==> src/rtl/fetch_unit_pkg.sv <==
// Shared RISC-V fetch/decode definitions: widths, reset PC, NOP encoding, opcodes,
// the {pc, instruction} queue entry and small PC helpers.
package fetch_unit_pkg;

  localparam int XLEN = 32;

  typedef logic [XLEN-1:0] xlen_t;

  localparam xlen_t RESET_PC_DEFAULT = 32'h0000_0000;
  localparam xlen_t INSTR_NOP        = 32'h0000_0013;

  // Base-ISA major opcodes, shared with decode and the immediate generator.
  localparam logic [6:0] OPC_LUI    = 7'b0110111;
  localparam logic [6:0] OPC_AUIPC  = 7'b0010111;
  localparam logic [6:0] OPC_JAL    = 7'b1101111;
  localparam logic [6:0] OPC_JALR   = 7'b1100111;
  localparam logic [6:0] OPC_BRANCH = 7'b1100011;
  localparam logic [6:0] OPC_LOAD   = 7'b0000011;
  localparam logic [6:0] OPC_STORE  = 7'b0100011;
  localparam logic [6:0] OPC_OP_IMM = 7'b0010011;
  localparam logic [6:0] OPC_OP     = 7'b0110011;
  localparam logic [6:0] OPC_SYSTEM = 7'b1110011;

  typedef struct packed {
    xlen_t pc;
    xlen_t instr;
  } fetch_entry_t;

  localparam int ENTRY_W = $bits(fetch_entry_t);

  // Sequential fetch address; wraps modulo 2^XLEN.
  function automatic xlen_t pc_next(input xlen_t pc);
    return pc + xlen_t'(4);
  endfunction

  // Word-align a redirect target by clearing the byte-offset bits.
  function automatic xlen_t pc_align(input xlen_t pc);
    return {pc[XLEN-1:2], 2'b00};
  endfunction

endpackage

==> src/rtl/fetch_unit_if.sv <==
// Fetch-stage bus: instruction-memory request/response, execute redirect and the
// {pc, instruction} handshake toward decode. master = fetch unit, slave = its environment.
interface fetch_unit_if;
  import fetch_unit_pkg::*;

  logic  imem_req_valid;
  logic  imem_req_ready;
  xlen_t imem_req_addr;
  logic  imem_resp_valid;
  xlen_t imem_resp_data;
  logic  redirect_valid;
  xlen_t redirect_pc;
  logic  out_valid;
  logic  out_ready;
  xlen_t out_pc;
  xlen_t out_instruction;

  modport master (
    output imem_req_valid, imem_req_addr, out_valid, out_pc, out_instruction,
    input  imem_req_ready, imem_resp_valid, imem_resp_data, redirect_valid, redirect_pc,
           out_ready
  );

  modport slave (
    input  imem_req_valid, imem_req_addr, out_valid, out_pc, out_instruction,
    output imem_req_ready, imem_resp_valid, imem_resp_data, redirect_valid, redirect_pc,
           out_ready
  );

endinterface

==> src/rtl/fetch_queue.sv <==
// Synchronous FIFO with push/pop/flush and an occupancy count; flush wins over push and pop.
// Used both for the {pc, instruction} output queue and the per-request PC tag FIFO.
module fetch_queue #(
  parameter  int DEPTH = 2,
  parameter  int WIDTH = 64,
  localparam int PTR_W = $clog2(DEPTH),
  localparam int CNT_W = PTR_W + 1
) (
  input  logic             clk,
  input  logic             reset,
  input  logic             i_push,
  input  logic             i_pop,
  input  logic             i_flush,
  input  logic [WIDTH-1:0] i_data,
  output logic [WIDTH-1:0] o_data,
  output logic [CNT_W-1:0] o_count,
  output logic             o_empty
);

  logic [WIDTH-1:0] r_mem [DEPTH];
  logic [PTR_W-1:0] r_wr_ptr;
  logic [PTR_W-1:0] r_rd_ptr;
  logic [CNT_W-1:0] r_count;

  logic w_full;
  logic w_push;
  logic w_pop;

  assign w_full  = (r_count == CNT_W'(DEPTH));
  assign o_empty = (r_count == '0);
  assign o_count = r_count;
  assign o_data  = r_mem[r_rd_ptr];

  // A full queue still accepts a push when the head leaves in the same cycle.
  assign w_push = i_push & ~i_flush & (~w_full | i_pop);
  assign w_pop  = i_pop  & ~i_flush & ~o_empty;

  // NOTE: the storage array has no reset; r_count alone decides which entries are live,
  // so clearing the data would only cost reset fan-out.
  always_ff @(posedge clk) begin
    if (w_push) begin
      r_mem[r_wr_ptr] <= i_data;
    end
  end

  // Pointers wrap naturally because DEPTH is a power of two.
  always_ff @(posedge clk) begin
    if (reset) begin
      r_wr_ptr <= '0;
      r_rd_ptr <= '0;
      r_count  <= '0;
    end else if (i_flush) begin
      r_wr_ptr <= '0;
      r_rd_ptr <= '0;
      r_count  <= '0;
    end else begin
      if (w_push) begin
        r_wr_ptr <= r_wr_ptr + PTR_W'(1);
      end
      if (w_pop) begin
        r_rd_ptr <= r_rd_ptr + PTR_W'(1);
      end
      case ({w_push, w_pop})
        2'b10:   r_count <= r_count + CNT_W'(1);
        2'b01:   r_count <= r_count - CNT_W'(1);
        default: r_count <= r_count;
      endcase
    end
  end

endmodule

==> src/rtl/fetch_unit.sv <==
// Instruction fetch stage: PC, credit-limited in-order memory requests, wrong-path drop
// after redirects, and a registered {pc, instruction} queue toward decode.
// Optional FETCH_PERF_EN adds perf_fetched / perf_squashed event counters.
module fetch_unit
  import fetch_unit_pkg::*;
#(
  parameter  xlen_t RESET_PC    = RESET_PC_DEFAULT,
  parameter  int    QUEUE_DEPTH = 2,
  localparam int    CNT_W       = $clog2(QUEUE_DEPTH) + 1
) (
  input  logic          clk,
  input  logic          reset,
  fetch_unit_if.master  bus
`ifdef FETCH_PERF_EN
  ,
  output logic [31:0]   perf_fetched,
  output logic [31:0]   perf_squashed
`endif
);

  xlen_t            r_pc;
  logic [CNT_W-1:0] r_drop_cnt;

  logic [CNT_W-1:0] w_inflight;
  logic [CNT_W-1:0] w_q_count;
  logic [CNT_W:0]   w_occupancy;
  logic             w_credit;
  logic             w_req_valid;
  logic             w_req_fire;
  logic             w_tag_empty;
  xlen_t            w_tag_pc;
  logic             w_resp;
  logic             w_dropping;
  logic             w_push;
  logic             w_q_empty;
  logic             w_out_valid;
  logic             w_out_fire;
  xlen_t            w_redirect_pc;
  fetch_entry_t     w_push_entry;
  fetch_entry_t     w_head_entry;
  logic [ENTRY_W-1:0] w_head_raw;

  // Every in-flight request owns a tag entry, so the tag FIFO count is the in-flight count
  // (live plus still-to-be-dropped requests).
  fetch_queue #(
    .DEPTH (QUEUE_DEPTH),
    .WIDTH (XLEN)
  ) u_tag_fifo (
    .clk     (clk),
    .reset   (reset),
    .i_push  (w_req_fire),
    .i_pop   (w_resp),
    .i_flush (1'b0),
    .i_data  (r_pc),
    .o_data  (w_tag_pc),
    .o_count (w_inflight),
    .o_empty (w_tag_empty)
  );

  fetch_queue #(
    .DEPTH (QUEUE_DEPTH),
    .WIDTH (ENTRY_W)
  ) u_out_queue (
    .clk     (clk),
    .reset   (reset),
    .i_push  (w_push),
    .i_pop   (w_out_fire),
    .i_flush (bus.redirect_valid),
    .i_data  (w_push_entry),
    .o_data  (w_head_raw),
    .o_count (w_q_count),
    .o_empty (w_q_empty)
  );

  // Counting doomed requests in the credit keeps the tag FIFO from ever overflowing.
  assign w_occupancy = {1'b0, w_inflight} + {1'b0, w_q_count};
  assign w_credit    = (w_occupancy < (CNT_W + 1)'(QUEUE_DEPTH));
  assign w_req_valid = ~reset & w_credit & ~bus.redirect_valid;
  assign w_req_fire  = w_req_valid & bus.imem_req_ready;

  assign w_resp     = bus.imem_resp_valid & ~w_tag_empty;
  assign w_dropping = (r_drop_cnt != '0);
  assign w_push     = w_resp & ~bus.redirect_valid & ~w_dropping;

  assign w_push_entry  = '{pc: w_tag_pc, instr: bus.imem_resp_data};
  assign w_head_entry  = fetch_entry_t'(w_head_raw);
  assign w_redirect_pc = pc_align(bus.redirect_pc);

  assign w_out_valid = ~w_q_empty & ~bus.redirect_valid;
  assign w_out_fire  = w_out_valid & bus.out_ready;

  assign bus.imem_req_valid  = w_req_valid;
  assign bus.imem_req_addr   = r_pc;
  assign bus.out_valid       = w_out_valid;
  assign bus.out_pc          = w_head_entry.pc;
  assign bus.out_instruction = w_head_entry.instr;

  always_ff @(posedge clk) begin
    if (reset) begin
      r_pc       <= RESET_PC;
      r_drop_cnt <= '0;
    end else if (bus.redirect_valid) begin
      r_pc       <= w_redirect_pc;
      // drop_cnt + live outstanding == all in flight; the response arriving now is discarded
      // directly, so only the remaining in-flight words need dropping later.
      r_drop_cnt <= w_inflight - CNT_W'(w_resp);
    end else begin
      if (w_req_fire) begin
        r_pc <= pc_next(r_pc);
      end
      if (w_resp && w_dropping) begin
        r_drop_cnt <= r_drop_cnt - CNT_W'(1);
      end
    end
  end

`ifdef FETCH_PERF_EN
  logic [31:0] r_perf_fetched;
  logic [31:0] r_perf_squashed;

  // Squashed = dropped responses plus queue entries thrown away by a redirect flush.
  always_ff @(posedge clk) begin
    if (reset) begin
      r_perf_fetched  <= '0;
      r_perf_squashed <= '0;
    end else begin
      r_perf_fetched <= r_perf_fetched + 32'(w_out_fire);
      if (bus.redirect_valid) begin
        r_perf_squashed <= r_perf_squashed + 32'(w_q_count) + 32'(w_resp);
      end else begin
        r_perf_squashed <= r_perf_squashed + 32'(w_resp & w_dropping);
      end
    end
  end

  assign perf_fetched  = r_perf_fetched;
  assign perf_squashed = r_perf_squashed;
`endif

endmodule

==> src/flat_wrapper.sv <==
// flat-port wrapper written by rule: the top's interface ports become plain ports
module fetch_unit_flat import fetch_unit_pkg::*;
#(
  parameter  xlen_t RESET_PC    = RESET_PC_DEFAULT,
  parameter  int    QUEUE_DEPTH = 2,
  localparam int    CNT_W       = $clog2(QUEUE_DEPTH) + 1
)
  (clk, reset, bus_imem_req_valid, bus_imem_req_addr, bus_out_valid, bus_out_pc, bus_out_instruction, bus_imem_req_ready, bus_imem_resp_valid, bus_imem_resp_data, bus_redirect_valid, bus_redirect_pc, bus_out_ready);
  fetch_unit_if bus_i ();
  input  logic clk;
  input  logic reset;
  output wire logic [$bits(bus_i.imem_req_valid)-1:0] bus_imem_req_valid;
  output wire logic [$bits(bus_i.imem_req_addr)-1:0] bus_imem_req_addr;
  output wire logic [$bits(bus_i.out_valid)-1:0] bus_out_valid;
  output wire logic [$bits(bus_i.out_pc)-1:0] bus_out_pc;
  output wire logic [$bits(bus_i.out_instruction)-1:0] bus_out_instruction;
  input wire logic [$bits(bus_i.imem_req_ready)-1:0] bus_imem_req_ready;
  input wire logic [$bits(bus_i.imem_resp_valid)-1:0] bus_imem_resp_valid;
  input wire logic [$bits(bus_i.imem_resp_data)-1:0] bus_imem_resp_data;
  input wire logic [$bits(bus_i.redirect_valid)-1:0] bus_redirect_valid;
  input wire logic [$bits(bus_i.redirect_pc)-1:0] bus_redirect_pc;
  input wire logic [$bits(bus_i.out_ready)-1:0] bus_out_ready;
  assign bus_imem_req_valid = bus_i.imem_req_valid;
  assign bus_imem_req_addr = bus_i.imem_req_addr;
  assign bus_out_valid = bus_i.out_valid;
  assign bus_out_pc = bus_i.out_pc;
  assign bus_out_instruction = bus_i.out_instruction;
  assign bus_i.imem_req_ready = bus_imem_req_ready;
  assign bus_i.imem_resp_valid = bus_imem_resp_valid;
  assign bus_i.imem_resp_data = bus_imem_resp_data;
  assign bus_i.redirect_valid = bus_redirect_valid;
  assign bus_i.redirect_pc = bus_redirect_pc;
  assign bus_i.out_ready = bus_out_ready;
  fetch_unit #(.RESET_PC(RESET_PC), .QUEUE_DEPTH(QUEUE_DEPTH)) u_core (.clk(clk), .reset(reset), .bus(bus_i));
endmodule
==> config.mk <==
export PLATFORM = asap7
export DESIGN_NAME = fetch_unit_flat
export DESIGN_NICKNAME = d
export VERILOG_FILES = /design/src/rtl/fetch_unit_pkg.sv /design/src/rtl/fetch_unit_if.sv /design/src/rtl/fetch_queue.sv /design/src/rtl/fetch_unit.sv /design/src/flat_wrapper.sv
export SDC_FILE = /design/constraint.sdc
export NUM_CORES = 1
export LEC_CHECK = 0
export ABC_CLOCK_PERIOD_IN_PS = 598
export BUFFER_PORTS_ARGS = -buffer_cell BUFx4_ASAP7_75t_R
export CAP_MARGIN = 20
export CORE_MARGIN = 1
export CORE_UTILIZATION = 63
export CORNER = BC
export DETAILED_ROUTE_END_ITERATION = 7
export GPL_ROUTABILITY_DRIVEN = 1
export PLACE_DENSITY_LB_ADDON = 0.15
export SYNTH_ARGS = -nofsm -noshare
export SYNTH_HDL_FRONTEND = slang
export SYNTH_SLANG_ARGS = --single-unit
export TNS_END_PERCENT = 5
==> constraint.sdc <==
# times in ps, capacitances in fF
create_clock -name clk -period 598 [get_ports clk]
set_clock_uncertainty 10 [all_clocks]
set_input_delay 29.9 -clock clk [delete_from_list [all_inputs] [get_ports clk]]
set_output_delay 29.9 -clock clk [all_outputs]
set_load 5 [all_outputs]
# Word-level counts from Yosys, hierarchy flattened
# Memory sizes are Yosys's and may differ from the RTL's. A register that Yosys moved wholly into a read port is not among the register bits.
# Index checks and enable logic that the tools add are counted.
[totals]
regBits = 42
input_bits = 70
ramBits = 192
word_cells = 76
out_inout_bits = 98
mem_count = 2
[classes]
add_sub_neg = 12
eq_ne = 6
reduce_logical = 9
mux = 14
order_cmp = 1
n_bitwise = 23
[mem_list]
columns = ["name", "depth", "word_bits", "read_ports", "rd_ports_with_merged_regs", "write_ports", "line_no", "source"]
rows = [
  ["u_core.u_out_queue.r_mem", 2, 64, 1, 1, 1, "fetch_queue.sv:20", "logic [WIDTH-1:0] r_mem [DEPTH];"],
  ["u_core.u_tag_fifo.r_mem", 2, 32, 1, 1, 1, "fetch_queue.sv:20", ""],
]
[op_table]
columns = ["cell", "n"]
rows = [
  ["$mux W32", 2],
  ["$add A32 B3 Y32 const B", 1],
  ["$and A1 B1 Y1", 14],
  ["$reduce_bool A2 Y1", 5],
  ["$eq A2 B2 Y1 const B", 4],
  ["$mux W1", 8],
  ["$pmux W2 S2", 2],
  ["$not A1 Y1", 7],
  ["$sub A2 B1 Y2 const B", 3],
  ["$add A1 B1 Y1 const B", 4],
  ["$add A2 B1 Y2 const B", 2],
  ["$eq A2 B1 Y1 const B", 2],
  ["$logic_not A2 Y1", 2],
  ["$mux W2", 2],
  ["$add A2 B2 Y3", 1],
  ["$lt A3 B2 Y1 const B", 1],
  ["$or A1 B1 Y1", 2],
  ["$reduce_or A2 Y1", 1],
  ["$sub A2 B1 Y2", 1],
  ["$logic_and A1 B1 Y1", 1],
]

# Logic depth before layout (Yosys ltp)
# Gate-level depths: netlist (run 1).
[depth]
depth_word = 9
ltp_mapped = 9

# By module
# Synthesis (run 1) repeated with hierarchy kept, for this count alone.
[unflattened]
cells_unflattened = 1402
area_unflattened_um2 = 171.286
[by_module_without_submodules]
columns = ["mod", "area_per_inst_um2", "cells_each", "seq_area_each_um2", "n_inst"]
rows = [
  ["fetch_queue at u_core.u_out_queue", 91.956, 743, 38.783, 1],
  ["fetch_queue at u_core.u_tag_fifo", 47.822, 386, 20.120, 1],
  ["fetch_unit", 31.507, 273, 9.331, 1],
]

# Worst setup path after synthesis (run 1)
# Ideal clock, no wire load.
[synth_path]
path_kind = "reg-to-reg"
startpoint = "register u_core.u_tag_fifo.r_count[0] (netlist: u_core.u_tag_fifo.o_count[0])"
endpoint = "memory u_core.u_out_queue.r_mem[1][56]"
t_arrival_ps = 204.7
n_path_buf = 4
period_less_slack_ps = 229.7
slack_ps = 368.3
path_stages_with_launch = 10
setup_ps = 15.0
cell_sequence = "DFFHQNx1 > BUFx6f > AND2x4 > OR5x1 > BUFx3 > OR3x1 > BUFx6f > BUFx3 > NAND2x1 > OA21x2"
[synth_via]
elab_chain_len = 9
[synth_lines]
columns = ["element", "line_no", "source"]
rows = [
  ["from (decl)", "fetch_queue.sv:23", "logic [CNT_W-1:0] r_count;"],
  ["from (signal assigned)", "fetch_queue.sv:64", "2'b10: r_count <= r_count + CNT_W'(1);"],
  ["from (signal assigned)", "fetch_queue.sv:65", "2'b01: r_count <= r_count - CNT_W'(1);"],
  ["from (signal assigned)", "fetch_queue.sv:66", "default: r_count <= r_count;"],
  ["$logic_not A2 Y1", "fetch_queue.sv:30", "assign o_empty = (r_count == '0);"],
  ["$not A1 Y1", "fetch_unit.sv:81", "assign w_resp = bus.imem_resp_valid & ~w_tag_empty;"],
  ["$and A1 B1 Y1", "fetch_unit.sv:81", ""],
  ["$and A1 B1 Y1 (2 in a row)", "fetch_unit.sv:83", "assign w_push = w_resp & ~bus.redirect_valid & ~w_dropping;"],
  ["$and A1 B1 Y1 (2 in a row)", "fetch_queue.sv:35", "assign w_push = i_push & ~i_flush & (~w_full | i_pop);"],
  ["$mux W1", "fetch_queue.sv:41", "if (w_push) begin"],
  ["$mux W1 (implied by the code)", "fetch_queue.sv:42", "r_mem[r_wr_ptr] <= i_data;"],
  ["to (decl)", "fetch_queue.sv:20", ""],
]
# Every way passes these cells.

# Worst setup path in the final report (run 1)
[layout_path]
startpoint = "register u_core.u_tag_fifo.r_count[1] (netlist: u_core.u_tag_fifo.o_count[1])"
endpoint = "memory u_core.u_out_queue.r_mem[1][31]"
# The elaborated chain is that of the path after synthesis.

==> results of run 1 <==
## worst max-delay path, stage by stage (launching register included)
cell	delay, ps
DFFHQNx1_ASAP7_75t_R	57
AND2x4_ASAP7_75t_R	24
OR5x1_ASAP7_75t_R	54
OR3x4_ASAP7_75t_R	75
NAND2x1_ASAP7_75t_R	45
OA21x2_ASAP7_75t_R	21
BUFx2_ASAP7_75t_R	15
## cell usage in the layout (no fill, tap or decap), types with 15 or more instances in the layout
cell	synthesis	routed
AND3x1_ASAP7_75t_R	15	15
AO21x1_ASAP7_75t_R	23	23
AO32x1_ASAP7_75t_R	15	15
BUFx2_ASAP7_75t_R	64	213
BUFx4_ASAP7_75t_R	0	164
BUFx8_ASAP7_75t_R	0	22
DFFHQNx1_ASAP7_75t_R	226	224
INVx1_ASAP7_75t_R	136	136
NAND2x1_ASAP7_75t_R	261	260
NOR2x1_ASAP7_75t_R	15	15
OA21x2_ASAP7_75t_R	306	306
OR3x1_ASAP7_75t_R	54	52
OR4x1_ASAP7_75t_R	15	15
## cells by family after synthesis
family | share of synthesized area, %
other | 0.0280
buffers and inverters | 9.45
XOR/XNOR | 0.615
AND/OR/NAND/NOR | 22.7
AO/OA/AOI/OAI | 25.1
flip-flops | 42.1
## sequential cells by signal (all words and copies together) (netlist names), 2 cells and up, named ones only
signal	cells
u_core.u_out_queue.r_mem	124
u_core.u_out_queue.o_count	2
u_core.u_tag_fifo.o_count	2
u_core.r_drop_cnt	2
u_core.u_tag_fifo.r_mem	60
u_core.bus.imem_req_addr	30
## final cells by class
cell class / instances / area [um^2]
sequential: 226 / 65.9
clock inverter: 1 / 0.0729
multi-input combinational: 779 / 75.8
fill: 1245 / 57.3
inverter: 136 / 5.95
clock buffer: 40 / 5.60
tap: 116 / 3.38
timing repair buffer: 370 / 31.8
tie: 4 / 0.175
## routing by layer
layer  part of all wire, %  track usage [%]  vias to the layer above
M4                      10             2.62                      100
M1                       -                -                     4658
M6                       0                0                        0
M2                      40             27.3                     5933
M5                     2.2             1.93                        0
M3                      48             22.2                      591
M7                       0                0                        -
## where the power goes
part | internal [mW] | switching (mW) | total (mW)
registers | 0.742 | 0.0806 | 0.823
clock network | 0.225 | 0.195 | 0.421
logic | 0.364 | 0.258 | 0.622
total | 1.33 | 0.534 | 1.87
## through the flow
step,cells,worst slack [ps]
floorplan,1239,368
global placement,1425,213
detailed placement,1425,215
CTS,1671,248
global route,1672,204
finish,1672,167
## how the worst max path moves through the flow
stage / depth (start not counted) / startpoint / slack [ps] / endpoint
floorplan: 9 / u_core.u_tag_fifo.o_count[0] / 368 / u_core.u_out_queue.r_mem[1][56]
global placement: 7 / bus_redirect_valid / 213 / u_core.u_tag_fifo.r_mem[0][25]
detailed placement: 7 / bus_redirect_valid / 215 / u_core.u_tag_fifo.r_mem[0][25]
CTS: 6 / u_core.u_tag_fifo.o_count[1] / 248 / u_core.u_out_queue.r_mem[0][29]
global route: 6 / u_core.u_tag_fifo.o_count[1] / 204 / u_core.u_out_queue.r_mem[1][24]
finish: 6 / u_core.u_tag_fifo.o_count[1] / 167 / u_core.u_out_queue.r_mem[1][31]
## what timing repair did
item | CTS | global route
hold buffers | 205 | 1
hold endpoints to repair | 102 | 1
gates resized for setup | 0 | 0
==> results.rst, run 1 <==
.. list-table::
   :header-rows: 1

   * - Metric
     - Value
   * - Count of boundary I/O pins
     - ~170
   * - Combined area of all synthesized cells
     - approximately 160 um^2
   * - Antenna cell count
     - 0
   * - Number of distinct library cell variants in the gate-level netlist after synthesis
     - 34
   * - Number of cells produced by synthesis
     - approximately 1200
   * - Critical path data arrival time
     - a little under 500 ps
   * - Yosys warns
     - 1
   * - R2r startpoint
     - u_core.u_tag_fifo.o_count[1]
   * - Number of placement rows
     - 58
   * - Leakage power total
     - between 100 and 150 nW
   * - Worst hold path endpoint
     - u_core.bus.imem_req_addr[30]
   * - Remaining global-route overflow
     - 0
   * - Buffer levels on the longest clock path
     - 3
   * - Worst hold path stage count
     - 4
   * - Avg Synthesized Cell Area
     - approximately 0.13 um^2
   * - Normalized max-slew margin
     - -32.2%
   * - Mean number of vias per cell
     - between 6 and 7
   * - Tmin final
     - roughly 430 ps
   * - Least-Margin Pin Slew
     - between 400 and 500 ps
   * - Via count
     - between 10000 and 15000
   * - Clock-pin slew reported for the worst setup and hold paths after clock tree synthesis
     - between 10 and 15 ps
   * - Final number of max-transition violations
     - 97
   * - RSZ-0062 raised after global routing
     - no
   * - Initial cell density of the core
     - a little under two thirds
   * - CTS sink count
     - between 200 and 250
   * - Largest area contributor in the netlist
     - DFFHQNx1_ASAP7_75t_R
   * - Placeable core region
     - 246 um^2
   * - Layout cell share with drive strength beyond 1
     - 49.0%
   * - Critical Path Fanout Max
     - 125
   * - Post-route cell area
     - approximately 190 um^2
   * - Worst Hold Margin
     - 3.77 ps
   * - Final hold violation count
     - 0
   * - Worst reg2reg setup slack
     - about 170 ps
   * - Maximum number of pins on one net before global-route repair
     - ~130
   * - Number of buffers created by CTS
     - 25
   * - Fraction of registers with async set/reset
     - 0%
   * - Setup Total Neg Slack
     - 0 ps
   * - Detailed placement HPWL
     - approximately 1800 um
   * - Failing checks
     - slew limit
   * - Global-route wire length before repair
     - 4850 um
   * - Peak clock frequency supported by timing
     - roughly 2300 MHz
   * - Max-cap check violation count
     - 0
   * - Total setup buffers inserted after CTS
     - 0
   * - Die footprint
     - 315 um^2
   * - DR pass1 iterations
     - 4
   * - Number of synthesized register bits
     - 226
   * - Top cell types by occurrence after synthesis
     - 306 x OA21x2_ASAP7_75t_R, 261 x NAND2x1_ASAP7_75t_R, 226 x DFFHQNx1_ASAP7_75t_R
   * - Total routed wire length on the M2 layer
     - approximately 1200 um
   * - Flip-flop cell with the highest count after synthesis
     - DFFHQNx1_ASAP7_75t_R
   * - Final Power
     - roughly 1.9 mW
   * - Data required time of the critical path
     - 648 ps
   * - Die Width
     - about 18 um
   * - Placer's final routability congestion estimate
     - approximately 0.52
   * - Remaining antenna violation count
     - 0
   * - Synthesis-to-layout area growth
     - 20.7%
   * - Final Util
     - between 70% and 80%
   * - Via count of the first global-routing pass
     - roughly 10000
   * - NumNets Final
     - ~1600
   * - Count leader, synth
     - OA21x2_ASAP7_75t_R
   * - Worst-skew pair later-pin latency
     - 70 ps
   * - Worst Reg-to-Reg Cells
     - 6
   * - Avg WL per Cell
     - ~1.8 um
   * - Vertical die dimension
     - ~18 um
   * - Area of placed instances
     - between 150 and 200 um^2
   * - Class of the worst hold path
     - in -> reg
   * - Number of levels the H-tree was split into
     - 1
   * - Iter 0 DRT Violations
     - 210
   * - DR DRC count
     - 0
   * - Worst setup EP type
     - flop
   * - Setup crit start kind
     - flop
   * - Setup CP Type
     - reg -> reg
   * - Outcome
     - finished with violations
   * - Share of synthesized area occupied by flip-flops and latches
     - a little over two fifths
   * - Clock tree from TritonCTS
     - built
   * - Area fraction of the dominant cell type after synthesis
     - 42.1%
   * - Period utilization
     - approximately 70%
   * - Crit Reg-Reg Endpoint
     - u_core.u_out_queue.r_mem[1][31]
   * - Overall fraction of global-route tracks in use
     - 11.1%
   * - CTS root buf
     - BUFx4_ASAP7_75t_R
   * - # setup viols final
     - 0
   * - Routed length on M3
     - 1420 um
   * - Launch instance of the worst min-delay path
     - bus_redirect_pc[30]
   * - Cells taking the most area after synthesis
     - DFFHQNx1_ASAP7_75t_R 42%, OA21x2_ASAP7_75t_R 20%, NAND2x1_ASAP7_75t_R 15%
   * - Peak supply drop
     - around 4200 uV
   * - Length of routed M4 wiring
     - 300 um
   * - Number of buffers inserted by port buffering
     - 161
   * - Drt total wl
     - a little under 3000 um
   * - Power per standard cell area
     - between 9000 and 10000 nW/um^2
No activity file was read; power rests on OpenSTA's default activity.
==> run 2: changes to the inputs <==
--- a/config.mk
+++ b/config.mk
@@ -5,11 +5,12 @@
 export SDC_FILE = /design/constraint.sdc
 export NUM_CORES = 1
 export LEC_CHECK = 0
-export ABC_CLOCK_PERIOD_IN_PS = 598
+export ABC_AREA = 1
+export ABC_CLOCK_PERIOD_IN_PS = 359
 export BUFFER_PORTS_ARGS = -buffer_cell BUFx4_ASAP7_75t_R
 export CAP_MARGIN = 20
 export CORE_MARGIN = 1
-export CORE_UTILIZATION = 63
+export CORE_UTILIZATION = 53
 export CORNER = BC
 export DETAILED_ROUTE_END_ITERATION = 7
 export GPL_ROUTABILITY_DRIVEN = 1
==> constraint.sdc (replaced) <==
# times in ps, capacitances in fF
create_clock -name clk -period 359 [get_ports clk]
set_clock_uncertainty 10 [all_clocks]
set_input_delay 17.95 -clock clk [delete_from_list [all_inputs] [get_ports clk]]
set_output_delay 17.95 -clock clk [all_outputs]
set_load 5 [all_outputs]
==> results.rst, run 2 <==
.. list-table::
   :header-rows: 1

   * - Metric
     - Value
   * - Outcome
     - complete, no violations
   * - Yosys warns
     - 1 (unchanged)
   * - Count leader, synth
     - DFFHQNx1_ASAP7_75t_R
   * - Peak supply drop
     - 6960 uV (+64%)
   * - Count of boundary I/O pins
     - 168 (unchanged)
   * - Area fraction of the dominant cell type after synthesis
     - 41.3% (-0.84 points)
   * - # setup viols final
     - 0 (unchanged)
   * - Tmin final
     - 287 ps (-144 ps)
   * - Flop pwr share
     - 42.1% (-2.0 points)
   * - Final number of max-transition violations
     - 0 (-100%)
   * - Setup Total Neg Slack
     - 0 ps (unchanged)
   * - Avg WL per Cell
     - 1.65 um (-6.8%)
   * - Data required time of the critical path
     - 412 ps (-236 ps)
   * - Global-route wire length before repair
     - 5030 um (+3.7%)
   * - DR DRC count
     - 0 (unchanged)
   * - Most frequent cells in the layout
     - 305 x BUFx2_ASAP7_75t_R, 224 x DFFHQNx1_ASAP7_75t_R, 219 x NAND2x1_ASAP7_75t_R
   * - Worst setup EP type
     - flop
   * - Vertical die dimension
     - 19.4 um (+9.0%)
   * - Max-cap check violation count
     - 0 (unchanged)
   * - Remaining antenna violation count
     - 0 (unchanged)
   * - Buffer levels on the longest clock path
     - 3 (unchanged)
   * - Least-Margin Pin Slew
     - 138 ps (-285 ps)
   * - Iter 0 DRT Violations
     - 199 (-5.2%)
   * - Fraction of the mapped netlist area in simple logic gates
     - 24.9% (+2.3 points)
   * - Cells taking the most area after synthesis
     - DFFHQNx1_ASAP7_75t_R 41%, NAND2x1_ASAP7_75t_R 12%, OA21x2_ASAP7_75t_R 11%
   * - Maximum number of pins on one net before global-route repair
     - 83 (-34%)
   * - Antenna cell count
     - 0 (unchanged)
   * - Critical path data arrival time
     - 340 ps (-142 ps)
   * - Period utilization
     - 79.8% (+7.8 points)
   * - Number of cells produced by synthesis
     - 1293 (+4.6%)
   * - DR pass1 iterations
     - 3 (-1)
   * - Main combinational cell family by area after synthesis
     - simple AND/OR/NAND/NOR gates
   * - Leakage power total
     - 128 nW (+5.6%)
   * - Initial cell density of the core
     - 54.3% (-9.3 points)
   * - Number of synthesized register bits
     - 226 (unchanged)
   * - Count of fill cells added during filler insertion
     - 1556 (+25%)
   * - Fraction of registers with async set/reset
     - 0% (unchanged)
   * - Combined area of all synthesized cells
     - 160 um^2 (+2.0%)
   * - Share of synthesized area occupied by flip-flops and latches
     - 41.3% (-0.84 points)
   * - Power per standard cell area
     - 17100 nW/um^2 (+73%)
   * - CTS root buf
     - BUFx4_ASAP7_75t_R
   * - Setup crit start kind
     - flop
   * - Number of levels the H-tree was split into
     - 1 (unchanged)
   * - Mean number of vias per cell
     - 6.21 (-8.0%)
   * - Detailed placement HPWL
     - 2020 um (+15%)
   * - Clock tree from TritonCTS
     - built
   * - Number of buffers inserted by port buffering
     - 161 (unchanged)
   * - Via count
     - 11600 (+2.4%)
   * - Clock-pin slew reported for the worst setup and hold paths after clock tree synthesis
     - 13 ps (about the same)
   * - Xor-xnor portion of the synthesized cell area
     - 0.603% (-0.012 points)
   * - Normalized max-slew margin
     - 56.8% (+89 points)
   * - Post-synthesis compound-gate area fraction
     - 24.5% (-0.57 points)
   * - Clk pwr share
     - 22.6% (about the same)
   * - Part of the total power dissipated in combinational logic
     - 35.3% (+1.9 points)
   * - Number of placement rows
     - 63 (+8.6%)
   * - Die footprint
     - 375 um^2 (+19%)
   * - FF/Latch Area
     - 65.9 um^2 (unchanged)
   * - Switching power total
     - 1.04 mW (+95%)
   * - Most common library cell in the layout ignoring fill and taps
     - BUFx2_ASAP7_75t_R
   * - Worst Hold Margin
     - 2.61 ps (-1.16 ps)
   * - Peak clock frequency supported by timing
     - 3490 MHz (+50%)
   * - RSZ-0062 raised after global routing
     - no
   * - Fraction of power spent switching nets
     - 30.0% (+1.4 points)
   * - Final hold violation count
     - 0 (unchanged)
   * - NumNets Final
     - 1787 (+11%)
   * - Reg with most FFs
     - u_core.u_out_queue.r_mem
   * - Synthesis-to-layout area growth
     - 27.3%
   * - Placer's final routability congestion estimate
     - 0.538 (+3.4%)
   * - Die Width
     - 19.4 um (+9.0%)
   * - Top cell types by occurrence after synthesis
     - 226 x DFFHQNx1_ASAP7_75t_R, 220 x NAND2x1_ASAP7_75t_R, 174 x OA21x2_ASAP7_75t_R
   * - Synthesized-area fraction occupied by adder cells
     - 0% (unchanged)
   * - Number of buffers created by CTS
     - 26 (+4.0%)
   * - Drt total wl
     - 3070 um (+3.8%)
   * - Remaining global-route overflow
     - 0 (unchanged)
   * - Number of flip-flops under the largest register name
     - 124 (unchanged)
   * - Footprint of the multi-input gates
     - 80.0 um^2 (+5.5%)
   * - Overall fraction of global-route tracks in use
     - 10.0% (-1.1 points)
   * - Avg Synthesized Cell Area
     - 0.123 um^2 (-2.5%)
   * - Largest area contributor in the netlist
     - DFFHQNx1_ASAP7_75t_R
   * - Setup CP Type
     - reg -> reg
   * - Placeable core region
     - 294 um^2 (+19%)
   * - Number of distinct library cell variants in the gate-level netlist after synthesis
     - 29 (-15%)
   * - Layout cell share with drive strength beyond 1
     - 42.6% (-6.4 points)
   * - Flip-flop cell with the highest count after synthesis
     - DFFHQNx1_ASAP7_75t_R
   * - Worst-skew pair later-pin latency
     - 73 ps (+3 ps)
   * - Via count of the first global-routing pass
     - 10900 (+4.8%)
   * - CTS sink count
     - 226 (unchanged)
   * - Post_cts resized
     - 0 (unchanged)
   * - Class of the worst hold path
     - in -> reg
   * - Critical Path Fanout Max
     - 48 (-62%)
   * - Design internal power
     - 2.43 mW (+82%)
## run 2: cell count changes after synthesis, sizes merged, moves of 14 or more
cell	before	now
NAND2	261	224
AOI21	8	32
OAI21	6	20
OA21	306	174
AOI22	0	20
INV	136	150
OR4	15	1
OR3	54	1
NOR2	15	175
AO21	23	134
AO32	15	0
## run 2: power by group through the flow
stage | clock network (mW) | logic [mW] | registers [mW]
after global placement | 0 | 1.14 | 1.49
after global routing | 0.824 | 1.28 | 1.47
after detailed placement | 0 | 1.14 | 1.49
final | 0.784 | 1.22 | 1.46
after floorplan | 0 | 0.842 | 1.47
after CTS | 0.793 | 1.23 | 1.46
## run 2: final cells by class
cell class                 instances  area share (%)
clock inverter                     2          0.0717
timing repair buffer             478            19.8
clock buffer                      45            3.21
tap                              126            1.81
tie                                4          0.0861
multi-input combinational        831            39.4
inverter                         150            3.24
sequential                       226            32.4
## run 2: cell families (layout without fill, tap and decap cells)
| logic type | after synthesis | count (layout) |
|---|---|---|
| flip-flops | 226 | 226 |
| other | 1 | 4 |
| buffers and inverters | 235 | 675 |
| AND/OR/NAND/NOR | 440 | 440 |
| AO/OA/AOI/OAI | 385 | 385 |
| XOR/XNOR | 6 | 6 |
## run 2: per-layer routing
layer | vias to the layer above | global-route usage (%) | routed length (um)
M5 | 0 | 2.16 | 87
M2 | 6006 | 24.3 | 1250
M7 | - | 0 | 0
M3 | 500 | 19.9 | 1440
M1 | 4940 | - | -
M4 | 108 | 2.39 | 291
M6 | 0 | 0 | 0
## run 2: critical path, cell delays in order (launching register included)
cell and delay (ps):
DFFHQNx1_ASAP7_75t_R 51, INVx1_ASAP7_75t_R 19, OA21x2_ASAP7_75t_R 23, NAND2x1_ASAP7_75t_R 11
AOI21x1_ASAP7_75t_R 26, NAND2x2_ASAP7_75t_R 15, BUFx3_ASAP7_75t_R 46, NAND2x1_ASAP7_75t_R 23
OA21x2_ASAP7_75t_R 18, BUFx2_ASAP7_75t_R 13
## run 2: final timing paths
check	from	endpoint	slack (ps)	cells after the start
setup / recovery	u_core.u_tag_fifo.o_count[0]	u_core.u_out_queue.r_mem[1][17]	72	9
hold / removal	bus_redirect_pc[14]	u_core.bus.imem_req_addr[14]	3	7
setup reg to reg	u_core.u_tag_fifo.o_count[0]	u_core.u_out_queue.r_mem[1][17]	72	9
hold reg to reg	u_core.u_tag_fifo.r_mem[0][6]	u_core.u_tag_fifo.r_mem[0][6]	35	2
## run 2: metrics by stage
| step | instance area [um^2] | total power, mW | instances | util (%) | setup WS [ps] |
|---|---|---|---|---|---|
| floorplan | 160 | 2.31 | 1296 | - | 142 |
| global placement | 175 | 2.62 | 1517 | 59.5 | 80.8 |
| detailed placement | 175 | 2.63 | 1517 | 59.5 | 78.0 |
| CTS | 203 | 3.48 | 1860 | 69.1 | 80.6 |
| global route | 203 | 3.57 | 1862 | 69.1 | 63.4 |
| finish | 203 | 3.47 | 1862 | 69.1 | 72.5 |
## run 2: what timing repair did
item | in CTS | in global routing
setup buffers | 0 | 0
hold endpoints to repair | 111 | 2
hold buffers | 296 | 2
